===== src/rtl/gate_ops_pkg.sv =====
// rtl/gate_ops_pkg.sv - opcode constants and FSM state encoding for the gate-op arbiter
package gate_ops_pkg;

    localparam logic [2:0] OP_AND  = 3'd0;
    localparam logic [2:0] OP_OR   = 3'd1;
    localparam logic [2:0] OP_NOTA = 3'd2;
    localparam logic [2:0] OP_NAND = 3'd3;
    localparam logic [2:0] OP_NOR  = 3'd4;
    localparam logic [2:0] OP_XOR  = 3'd5;
    localparam logic [2:0] OP_XNOR = 3'd6;
    localparam logic [2:0] OP_RSVD = 3'd7;

    typedef enum logic [1:0] {
        ST_IDLE = 2'd0,
        ST_EXEC = 2'd1,
        ST_RESP = 2'd2
    } state_t;

endpackage


===== src/rtl/logic_unit.sv =====
// rtl/logic_unit.sv - combinational bitwise operation unit with reserved-opcode flag
module logic_unit
    import gate_ops_pkg::*;
#(
    parameter int W = 8
) (
    input  logic [2:0]   op,
    input  logic [W-1:0] a,
    input  logic [W-1:0] b,
    output logic [W-1:0] y,
    output logic         err
);

    // Decode the opcode into a bitwise result; the reserved code yields zero plus err
    always_comb begin
        y   = '0;
        err = 1'b0;
        case (op)
            OP_AND:  y = a & b;
            OP_OR:   y = a | b;
            OP_NOTA: y = ~a;
            OP_NAND: y = ~(a & b);
            OP_NOR:  y = ~(a | b);
            OP_XOR:  y = a ^ b;
            OP_XNOR: y = ~(a ^ b);
            OP_RSVD: err = 1'b1;
        endcase
    end

endmodule


===== src/rtl/gate_op_arbiter.sv =====
// rtl/gate_op_arbiter.sv - round-robin arbiter feeding a shared bitwise logic unit
module gate_op_arbiter
    import gate_ops_pkg::*;
#(
    parameter int N_REQ = 4,
    parameter int W     = 8
) (
    input  logic                     clk,
    input  logic                     rst_n,
    input  logic [N_REQ-1:0]         req,
    input  logic [3*N_REQ-1:0]       op,
    input  logic [W*N_REQ-1:0]       a,
    input  logic [W*N_REQ-1:0]       b,
    output logic [N_REQ-1:0]         gnt,
    output logic                     rsp_valid,
    input  logic                     rsp_ready,
    output logic [$clog2(N_REQ)-1:0] rsp_id,
    output logic [W-1:0]             rsp_data,
    output logic                     rsp_err,
    output logic                     busy
);

    localparam int IDW = $clog2(N_REQ);

    state_t         state;
    state_t         state_next;
    logic [IDW-1:0] ptr;
    logic [IDW-1:0] pick_idx;
    logic [IDW-1:0] cand;
    logic           pick_valid;
    logic [2:0]     op_sel;
    logic [W-1:0]   a_sel;
    logic [W-1:0]   b_sel;
    logic [2:0]     op_q;
    logic [W-1:0]   a_q;
    logic [W-1:0]   b_q;
    logic [W-1:0]   lu_y;
    logic           lu_err;

    // Round-robin pick: scan from ptr+1 and wrap; nearest active requester wins
    always_comb begin
        pick_valid = 1'b0;
        pick_idx   = ptr;
        cand       = ptr;
        for (int k = N_REQ; k >= 1; k--) begin
            cand = IDW'((int'(ptr) + k) % N_REQ);
            if (req[cand]) begin
                pick_valid = 1'b1;
                pick_idx   = cand;
            end
        end
    end

    // Select the picked requester's opcode and operands for latching
    always_comb begin
        op_sel = '0;
        a_sel  = '0;
        b_sel  = '0;
        for (int i = 0; i < N_REQ; i++) begin
            if (pick_idx == IDW'(i)) begin
                op_sel = op[3*i +: 3];
                a_sel  = a[W*i +: W];
                b_sel  = b[W*i +: W];
            end
        end
    end

    // Next-state logic: grant from IDLE, one EXEC cycle, RESP until consumer accepts
    always_comb begin
        state_next = state;
        case (state)
            ST_IDLE: if (pick_valid) state_next = ST_EXEC;
            ST_EXEC: state_next = ST_RESP;
            ST_RESP: if (rsp_ready) state_next = ST_IDLE;
            default: state_next = ST_IDLE;
        endcase
    end

    // State register
    always_ff @(posedge clk or negedge rst_n) begin
        if (!rst_n) state <= ST_IDLE;
        else        state <= state_next;
    end

    // Datapath: grant pulse, operand latch, response register; ptr doubles as owner id
    always_ff @(posedge clk or negedge rst_n) begin
        if (!rst_n) begin
            gnt       <= '0;
            ptr       <= IDW'(N_REQ - 1);
            op_q      <= '0;
            a_q       <= '0;
            b_q       <= '0;
            rsp_valid <= 1'b0;
            rsp_id    <= '0;
            rsp_data  <= '0;
            rsp_err   <= 1'b0;
        end else begin
            gnt <= '0;
            case (state)
                ST_IDLE: begin
                    if (pick_valid) begin
                        gnt  <= {{(N_REQ-1){1'b0}}, 1'b1} << pick_idx;
                        ptr  <= pick_idx;
                        op_q <= op_sel;
                        a_q  <= a_sel;
                        b_q  <= b_sel;
                    end
                end
                ST_EXEC: begin
                    rsp_valid <= 1'b1;
                    rsp_id    <= ptr;
                    rsp_data  <= lu_y;
                    rsp_err   <= lu_err;
                end
                ST_RESP: begin
                    if (rsp_ready) rsp_valid <= 1'b0;
                end
                default: ;
            endcase
        end
    end

    logic_unit #(.W(W)) u_logic_unit (
        .op  (op_q),
        .a   (a_q),
        .b   (b_q),
        .y   (lu_y),
        .err (lu_err)
    );

    assign busy = (state != ST_IDLE);

endmodule


===== config.mk =====
export PLATFORM = ihp-sg13g2
export DESIGN_NAME = gate_op_arbiter
export DESIGN_NICKNAME = d
export VERILOG_FILES = /design/src/rtl/gate_ops_pkg.sv /design/src/rtl/logic_unit.sv /design/src/rtl/gate_op_arbiter.sv
export SDC_FILE = /design/constraint.sdc
export NUM_CORES = 1
export LEC_CHECK = 0
export BUFFER_PORTS_ARGS = -buffer_cell sg13g2_buf_2
export CAP_MARGIN = 20
export CORE_MARGIN = 22
export CORE_UTILIZATION = 52
export DETAILED_ROUTE_END_ITERATION = 10
export PLACE_DENSITY = 0.82
export SLEW_MARGIN = 20
export SYNTH_ARGS = -nofsm -noshare
export SYNTH_HDL_FRONTEND = slang
export SYNTH_SLANG_ARGS = --single-unit

===== constraint.sdc =====
create_clock -name clk -period 1.1 [get_ports clk]
set_input_delay 0.22 -clock clk [delete_from_list [all_inputs] [get_ports clk]]
set_output_delay 0.22 -clock clk [all_outputs]
set_load 0.01 [all_outputs]

# After elaboration in Yosys (flattened, before gate mapping)
# Index checks and enable logic that the tools add are counted.
[totals]
regBits = 39
in_bits = 83
out_inout_bits = 17
wordCells = 85
[op_classes]
addsub = 4
n_lt_le_gt_ge = 4
n_eq_ne = 14
shifts = 1
n_mux = 37
bitwise = 7
reduce_logical = 8
[op_table]
columns = ["op", "n"]
rows = [
  ["$mux W8", 8],
  ["$pmux W8 S7", 1],
  ["$not A8 Y8", 4],
  ["$eq A3 B3 Y1 const B", 4],
  ["$lt A2 B3 Y1 const B", 4],
  ["$mux W2", 6],
  ["$mux W3", 4],
  ["$mux W1", 10],
  ["$and A8 B8 Y8", 1],
  ["$bmux W1 S2", 4],
  ["$mux W4", 2],
  ["$or A8 B8 Y8", 1],
  ["$xor A8 B8 Y8", 1],
  ["$eq A2 B2 Y1 const B", 3],
  ["$eq A3 B2 Y1 const B", 2],
  ["$pmux W2 S3", 1],
  ["$reduce_and A2 Y1", 3],
  ["$add A2 B1 Y2 const B", 2],
  ["$add A2 B2 Y2 const B", 2],
  ["$eq A2 B1 Y1 const B", 2],
  ["$logic_not A2 Y1", 2],
  ["$ne A2 B2 Y1 const B", 2],
  ["$reduce_bool A2 Y1", 2],
  ["$shl A1 B2 Y4 const A", 1],
  ["3 further kinds", 3],
]

# Logic depth before layout (Yosys ltp)
# Gate-level depths: netlist of the first run.
[depth]
depth_word = 12
depth_mapped = 7
ltp_nobuf = 6

# By module
# Synthesis of the first run repeated with hierarchy kept, for this count alone.
[hier_totals]
hier_cells = 314
hier_area_um2 = 4901.1
[modules_own_cells]
columns = ["mod", "instances", "cells_each", "area_per_inst_um2", "seq_area_each_um2"]
rows = [
  ["gate_op_arbiter", 1, 224, 3910.4, 1910.6],
  ["logic_unit", 1, 90, 990.7, 0.0],
]

# Worst setup path after synthesis of the first run
# OpenSTA, ideal clock, no wires.
[synth_timing]
path_type = "input to register"
startpoint = "input port req[2]"
endpoint = "register op_q[0]"
setup_ps = 132
t_arrival_ps = 879
t_required_ps = 968
slack_ps = 88
path_stages = 7
n_path_buf = 2
path_cell_list = "nand2b_1 -> a21oi_2 -> or3_1 -> buf_8 -> buf_4 -> a221oi_1 -> a221oi_1"
[synth_between]
elab_chain_len = 11
elab_cells_between_ends = 25
classes_between = "eq/ne (3); mux (20); reduce/logical (2)"
[synth_rtl]
columns = ["item", "line", "text"]
rows = [
  ["from (decl)", "gate_op_arbiter.sv:10", "input logic [N_REQ-1:0] req,"],
  ["$bmux W1 S2", "gate_op_arbiter.sv:47", "if (req[cand]) begin"],
  ["$mux W1 (implied by the code)", "gate_op_arbiter.sv:47", ""],
  ["$mux W2 (4 in a row)", "gate_op_arbiter.sv:47", ""],
  ["$logic_not A2 Y1", "gate_op_arbiter.sv:60", "if (pick_idx == IDW'(i)) begin"],
  ["$mux W3 (4 in a row)", "gate_op_arbiter.sv:60", ""],
  ["to (signal assigned)", "gate_op_arbiter.sv:104", "op_q <= op_sel;"],
  ["to (decl)", "gate_op_arbiter.sv:34", "logic [2:0] op_q;"],
]
# Parallel ways exist; a longest one is shown, timed or not. The select of a mux whose other input is x is not followed.
# A chain may end at the register's enable or synchronous reset.

# Worst setup path after layout of the first run
[layout_timing]
startpoint = "register ptr[0]"
endpoint = "register a_q[2]"
[layout_between]
elab_chain_len = 12
elab_cells_between_ends = 29
classes_between = "add/sub (4); eq/ne (3); mux (20); reduce/logical (2)"
[layout_rtl]
columns = ["item", "line", "text"]
rows = [
  ["from (decl)", "gate_op_arbiter.sv:27", "logic [IDW-1:0] ptr;"],
  ["from (signal assigned)", "gate_op_arbiter.sv:89", "ptr <= IDW'(N_REQ - 1);"],
  ["from (signal assigned)", "gate_op_arbiter.sv:103", "ptr <= pick_idx;"],
  ["$add A2 B1 Y2", "gate_op_arbiter.sv:46", "cand = IDW'((int'(ptr) + k) % N_REQ);"],
  ["$bmux W1 S2", "gate_op_arbiter.sv:47", ""],
  ["$mux W1 (implied by the code)", "gate_op_arbiter.sv:47", ""],
  ["$mux W2 (4 in a row)", "gate_op_arbiter.sv:47", ""],
  ["$logic_not A2 Y1", "gate_op_arbiter.sv:60", ""],
  ["$mux W8 (4 in a row)", "gate_op_arbiter.sv:60", ""],
  ["to (signal assigned)", "gate_op_arbiter.sv:105", "a_q <= a_sel;"],
  ["to (decl)", "gate_op_arbiter.sv:35", "logic [W-1:0] a_q;"],
]
# Parallel ways exist; a longest one is shown, timed or not. The select of a mux whose other input is x is not followed.

==> impl_metrics.env, run 1 <==
export IMPL_grt_pass1_wl_mm=18.2
export IMPL_metal2Wirelength_mm=6.37
export IMPL_swShare=0.345
export IMPL_antenna_left=0
export IMPL_hold_buffers=0
export IMPL_reg2reg_depth=7
export IMPL_num_rows=24
export IMPL_comb_power_share=0.472
export IMPL_yosysTopAreaCell="dfrbpq_1"
export IMPL_cts_buffers=9
export IMPL_die_area_mm2=0.0192
export IMPL_syn_to_final_growth_pct=30.8
export IMPL_core_area_mm2=0.00853
export IMPL_overflow=0
export IMPL_place_area_mm2=0.00588
export IMPL_stdcell_area_mm2=0.00608
export IMPL_p_per_area_mw_per_mm2=1220
export IMPL_clkTransAtPathRegs_ns=0.04
export IMPL_synth_net_count=388
export IMPL_seqPwrFrac=0.447
export IMPL_status="finished clean"
export IMPL_grt_pass1_vias=2876
export IMPL_yosysTopAreaCellShare=0.411
export IMPL_fin_crit_ns=1.09
export IMPL_initial_utilization=0.545
export IMPL_routed_wl_mm=11.9
export IMPL_finClkSkew_ns=0.00437
export IMPL_crit_chain="nand2_2 -> a21oi_2 -> or3_1 -> buf_8 -> buf_2 -> a22oi_1 -> a221oi_1"
export IMPL_slowest_stage="dfrbpq_2"
export IMPL_dr_pass1_iters=4
export IMPL_antenna_found_initial=0
export IMPL_nFillCells=426
export IMPL_crit_path_end_kind="flop"
export IMPL_drv_cap=0
export IMPL_taps=0
export IMPL_yosysMostFrequentCell="nor2b_1"
export IMPL_cpPeakStageDelay_ns=0.23
export IMPL_synth_area_mm2=0.00465
export IMPL_clockBufferDepth=2
export IMPL_seq_area_frac_synth=0.411
export IMPL_metal4_length_um=209
export IMPL_wl_per_cell_um=26.2
export IMPL_clock_root_buffer="buf_4"
export IMPL_r2r_start="ptr[0]"
export IMPL_via_per_inst=6.13
export IMPL_fin_nets=540
export IMPL_switchingPower_mw=2.56
export IMPL_vias=2796
export IMPL_wl_metal3_mm=5.30
export IMPL_crit_required_ns=1.17
export IMPL_hpwl_mm=9.94
export IMPL_syn_avg_cell_area_um2=15.2
export IMPL_yosys_register_bits=39
export IMPL_worstPathMaxFanout=8
export IMPL_synthFlopType="dfrbpq_1"
export IMPL_stdcell_count=456
export IMPL_drv_fanout=0
export IMPL_rsz0062_at_grt="yes"
export IMPL_gp_congestion=0.616
export IMPL_numPlacedInstances=443
export IMPL_synth_cells=305
export IMPL_layout_drive_gt1_share=0.333
export IMPL_grt_max_degree=9
export IMPL_slew_headroom=0.904
export IMPL_grtUsageTotal=0.0842
export IMPL_fin_setup_tns_ns=0
export IMPL_fmax_mhz=914
export IMPL_cts_sinks=39
export IMPL_htree_levels=3
export IMPL_final_util=0.712
export IMPL_ios=100
export IMPL_clock_latency_ns=0.22
export IMPL_rrSetupSlack_ns=0.006
export IMPL_hold_depth=2
export IMPL_multi_input_area_mm2=0.00240
export IMPL_yosys_top_cells_count="41 x nor2b_1, 39 x dfrbpq_1, 33 x a22oi_1, 32 x a221oi_1, 24 x o21ai_1"
export IMPL_arrival_ns=1.16
export IMPL_ff_latch_area_mm2=0.00191
export IMPL_io_buffers=99
export IMPL_antenna_cells=0
export IMPL_drtIter0Drc=161
export IMPL_crit_type="flop to flop"
export IMPL_setup_viol=0
export IMPL_pwr_share_clk=0.080
export IMPL_p_leak_nw=195
export IMPL_worstReg2RegEnd="a_q[2]"
export IMPL_tightest_slew_ns=0.240
export IMPL_cts_tree="done"
export IMPL_min_from="rsp_ready"
export IMPL_die_y_um=139
export IMPL_crit_path_start_kind="flop"
export IMPL_maxSlewViolCount=0
export IMPL_finalCritPeriodShare=0.994
export IMPL_synth_cell_types=28
export IMPL_synth_area_leaders="dfrbpq_1 41%, a221oi_1 10%, nor2b_1 8.0%, a22oi_1 7.7%, o21ai_1 4.7%"
export IMPL_die_w_um=139
export IMPL_finalHoldViolCount=0
export IMPL_ir_drop_mv=7.89
export IMPL_hp_class="primary input to flop"
export IMPL_worstHoldEndpoint="state[1]"
export IMPL_remaining_drc_errors=0
export IMPL_yosys_warnings=1
export IMPL_p_int_mw=4.87
cells by family (layout without fill, tap and decap cells):
group,count (synthesis),in the layout,share of synthesized area
buf+inv,33,184,0.0757
simple gates,119,119,0.230
flops,39,39,0.411
xor+xnor,7,7,0.0219
compound gates,107,107,0.261
power by group through the flow:
stage               clock (mW)  sequential (mW)  combinational [mW]
floorplan                    0             3.26                2.20
global placement             0             3.29                3.25
detailed placement           0             3.33                3.38
CTS                      0.613             3.31                3.41
global route             0.665             3.39                3.85
finish                   0.598             3.32                3.51
routing by layer:
| layer | part of all wire | vias to the layer above | GRT usage |
|---|---|---|---|
| Metal5 | 0.0048 | - | 0 |
| Metal4 | 0.018 | 7 | 0.000485 |
| Metal3 | 0.44 | 44 | 0.137 |
| Metal2 | 0.53 | 1279 | 0.208 |
| Metal1 | - | 1466 | - |
worst max-delay path by stage:
stage | to | start | slack, ns
final | a_q[2] | ptr[0] | 0.006
after global routing | a_q[2] | state[1] | -0.05
after CTS | a_q[5] | ptr[0] | 0.008
after detailed placement | a_q[5] | req[2] | -0.10
after global placement | a_q[3] | req[2] | -0.07
after floorplan | op_q[0] | req[2] | 0.09
cell usage in the layout (no fill, tap or decap):
cell      netlist  final
a21oi_1        16     15
nand2_2         0      2
and3_1          3      3
or2_2           0      1
a21oi_2         2      3
nor2_2          2      2
nor4_2          1      1
inv_8           1      1
dfrbpq_2        0      2
nand2b_1        8      8
buf_1          11     39
o21ai_1        24     24
dfrbpq_1       39     37
xor2_1          7      7
nor2b_2         1      1
nor2b_1        41     41
nand2_1        21     19
nor2_1         16     16
or2_1           4      3
buf_4           3     10
nor3_2          2      2
a221oi_1       32     32
a22oi_1        33     33
and2_1          1      1
buf_8           5      9
inv_1           7      8
nand3_1         9      9
nor3_1          7      7
buf_2           6    117
or3_1           2      2
and3_2          1      1
through the flow:
stage               hold slack, ns  worst slack [ns]  total power [mW]
floorplan                    0.278            0.0882              5.46
global placement             0.271           -0.0650              6.54
detailed placement           0.276            -0.103              6.71
CTS                          0.140           0.00799              7.33
global route                 0.129           -0.0506              7.91
finish                       0.150           0.00617              7.43
repair_timing:
item,4_1_cts,5_1_grt
cloned,0,0
resized for setup,2,8
setup buffers,1,2
setup endpoints to repair,13,19
pin swaps,1,11
endpoints found under the hold margin,0,0
critical path, delay by kind of cell, from the launching register on:
family                 cells  cell delay, ns
AOI/OAI and AO/OA          3            0.34
buffers and inverters      2            0.18
DFF                        1            0.23
and+or+nand+nor            2            0.19
flip-flops by register name (all words and copies together) (netlist names):
signal,flops
rsp_id,2
rsp_err,1
b_q,8
ptr,2
gnt,4
op_q,3
rsp_valid,1
state,2
rsp_data,8
a_q,8
area by class of cell:
class | instances | share of cell area
Multi-Input combinational cell | 233 | 0.395
Sequential cell | 39 | 0.315
Timing Repair Buffer | 166 | 0.259
Clock buffer | 9 | 0.0215
Inverter | 8 | 0.00925
Clock inverter | 1 | 0.000896
Note: power is estimated with default switching activity, not from simulation.
==> run 2: changes to the inputs <==
--- a/config.mk
+++ b/config.mk
@@ -7,6 +7,7 @@
 export LEC_CHECK = 0
 export BUFFER_PORTS_ARGS = -buffer_cell sg13g2_buf_2
 export CAP_MARGIN = 20
+export CORE_ASPECT_RATIO = 1.4
 export CORE_MARGIN = 22
 export CORE_UTILIZATION = 52
 export DETAILED_ROUTE_END_ITERATION = 10
==> impl_metrics.env, run 2 (synthesis gave the netlist of run 1 again) <==
export IMPL_status="complete, but fails checks"
export IMPL_violations="setup timing"
export IMPL_via_per_inst=6.11
export IMPL_die_area_mm2=0.0193
export IMPL_clock_root_buffer="buf_4"
export IMPL_slew_headroom=0.908
export IMPL_metal4_length_um=342
export IMPL_crit_path_start_kind="flop"
export IMPL_worstReg2RegEnd="b_q[1]"
export IMPL_path_buf_inv=3
export IMPL_setup_ws_ns=-0.0600
export IMPL_crit_start="ptr[0]"
export IMPL_setup_viol=4
export IMPL_p_per_area_mw_per_mm2=1230
export IMPL_r2r_start="ptr[0]"
export IMPL_metal2Wirelength_mm=6.89
export IMPL_antenna_left=0
export IMPL_clock_latency_ns=0.22
export IMPL_ff_latch_area_mm2=0.00192
export IMPL_grtUsageTotal=0.0822
export IMPL_arrival_ns=1.25
export IMPL_numPlacedInstances=449
export IMPL_stdcell_count=462
export IMPL_cts_buffers=9
export IMPL_multi_input_area_mm2=0.00240
export IMPL_hold_buffers=0
export IMPL_drtIter0Drc=165
export IMPL_rsz0062_at_grt="yes"
export IMPL_initial_utilization=0.532
export IMPL_finalCritPeriodShare=1.05
export IMPL_io_buffers=99
export IMPL_maxSlewViolCount=0
export IMPL_crit_required_ns=1.19
export IMPL_syn_to_final_growth_pct=34.5
export IMPL_final_common_cell="buf_2"
export IMPL_drv_cap=0
export IMPL_crit_family="compound AO/OA/AOI/OAI gates"
export IMPL_crit_cells=8
export IMPL_hp_class="primary input to flop"
export IMPL_grt_pass1_vias=2769
export IMPL_overflow=0
export IMPL_slowest_stage="dfrbpq_2"
export IMPL_taps=0
export IMPL_layout_common_cells="115 x buf_2, 41 x nor2b_1, 39 x buf_1"
export IMPL_grt_pass1_wl_mm=17.6
export IMPL_reg2reg_depth=8
export IMPL_drv_fanout=0
export IMPL_ios=100
export IMPL_num_rows=29
export IMPL_htree_levels=3
export IMPL_largestRegisters="a_q (8), b_q (8), rsp_data (8)"
export IMPL_clockBufferDepth=2
export IMPL_gp_congestion=0.580
export IMPL_layout_drive_gt1_share=0.344
export IMPL_wl_metal3_mm=4.62
export IMPL_finClkSkew_ns=0.00475
export IMPL_hpwl_mm=9.67
export IMPL_die_y_um=156
export IMPL_wl_per_cell_um=25.7
export IMPL_fin_nets=546
export IMPL_pre_cts_slack_ns=-0.154
export IMPL_remaining_drc_errors=0
export IMPL_antenna_found_initial=0
export IMPL_nFillCells=435
export IMPL_dr_pass1_iters=4
export IMPL_fin_setup_tns_ns=-0.0787
export IMPL_die_w_um=124
export IMPL_crit_path_end_kind="flop"
export IMPL_antenna_cells=0
export IMPL_fin_worst_hold_slack_ns=0.158
export IMPL_total_power_mw=7.70
export IMPL_routed_wl_mm=11.9
export IMPL_rrSetupSlack_ns=-0.06
export IMPL_crit_type="flop to flop"
export IMPL_stdcell_area_mm2=0.00625
export IMPL_crit_chain="nand2_2 -> a21oi_2 -> or3_1 -> buf_2 -> buf_8 -> buf_8 -> a221oi_1 -> a221oi_1"
export IMPL_tightest_slew_ns=0.230
export IMPL_cpPeakStageDelay_ns=0.22
export IMPL_grt_max_degree=9
export IMPL_worstPathMaxFanout=6
export IMPL_crit_end="b_q[1]"
export IMPL_cts_tree="done"
export IMPL_fmax_mhz=862
export IMPL_core_area_mm2=0.00873
export IMPL_clkTransAtPathRegs_ns=0.04
export IMPL_p_leak_nw=201
export IMPL_ir_drop_mv=20.9
export IMPL_place_area_mm2=0.00590
export IMPL_fin_crit_ns=1.16
export IMPL_vias=2824
export IMPL_cts_sinks=39
export IMPL_finalHoldViolCount=0
export IMPL_final_util=0.716
==> run 2: cell count changes in the layout (fill, tap and decap cells not counted), sizes merged <==
cell | before | now
buf | 175 | 181
==> run 2: cell type report <==
type                       count  area share
inverter                       8     0.00900
timing repair buffer         172       0.279
clock buffer                   9      0.0209
sequential                    39       0.307
multi-input combinational    233       0.384
clock inverter                 1    0.000871
==> run 2: worst min path at each step <==
stage	startpoint	to	slack, ns	cells past startpoint
after detailed placement	rsp_data[5]	rsp_data[5]	0.27	2
after floorplan	state[0]	rsp_valid	0.28	2
after CTS	rsp_ready	state[1]	0.14	2
final	rsp_ready	state[1]	0.16	2
after global placement	rsp_data[2]	rsp_data[2]	0.27	2
after global routing	rsp_ready	state[1]	0.14	2
==> run 2: power breakdown <==
part | total, mW | switching [mW] | internal [mW]
Clock | 0.593 | 0.290 | 0.302
Combinational | 3.77 | 1.83 | 1.94
Sequential | 3.34 | 0.451 | 2.89
Total | 7.70 | 2.57 | 5.13
==> run 2: routing by layer <==
| layer | vias up | track usage | part of all wire |
|---|---|---|---|
| Metal1 | 1476 | - | - |
| Metal2 | 1276 | 0.233 | 0.58 |
| Metal3 | 72 | 0.113 | 0.39 |
| Metal4 | 0 | 0 | 0.029 |
| Metal5 | - | 0 | 0 |
==> run 2: repair_timing <==
item	4_1_cts	5_1_grt
setup buffers	0	4
endpoints found under the setup margin	18	21
pin swaps	2	25
resized for setup	5	27
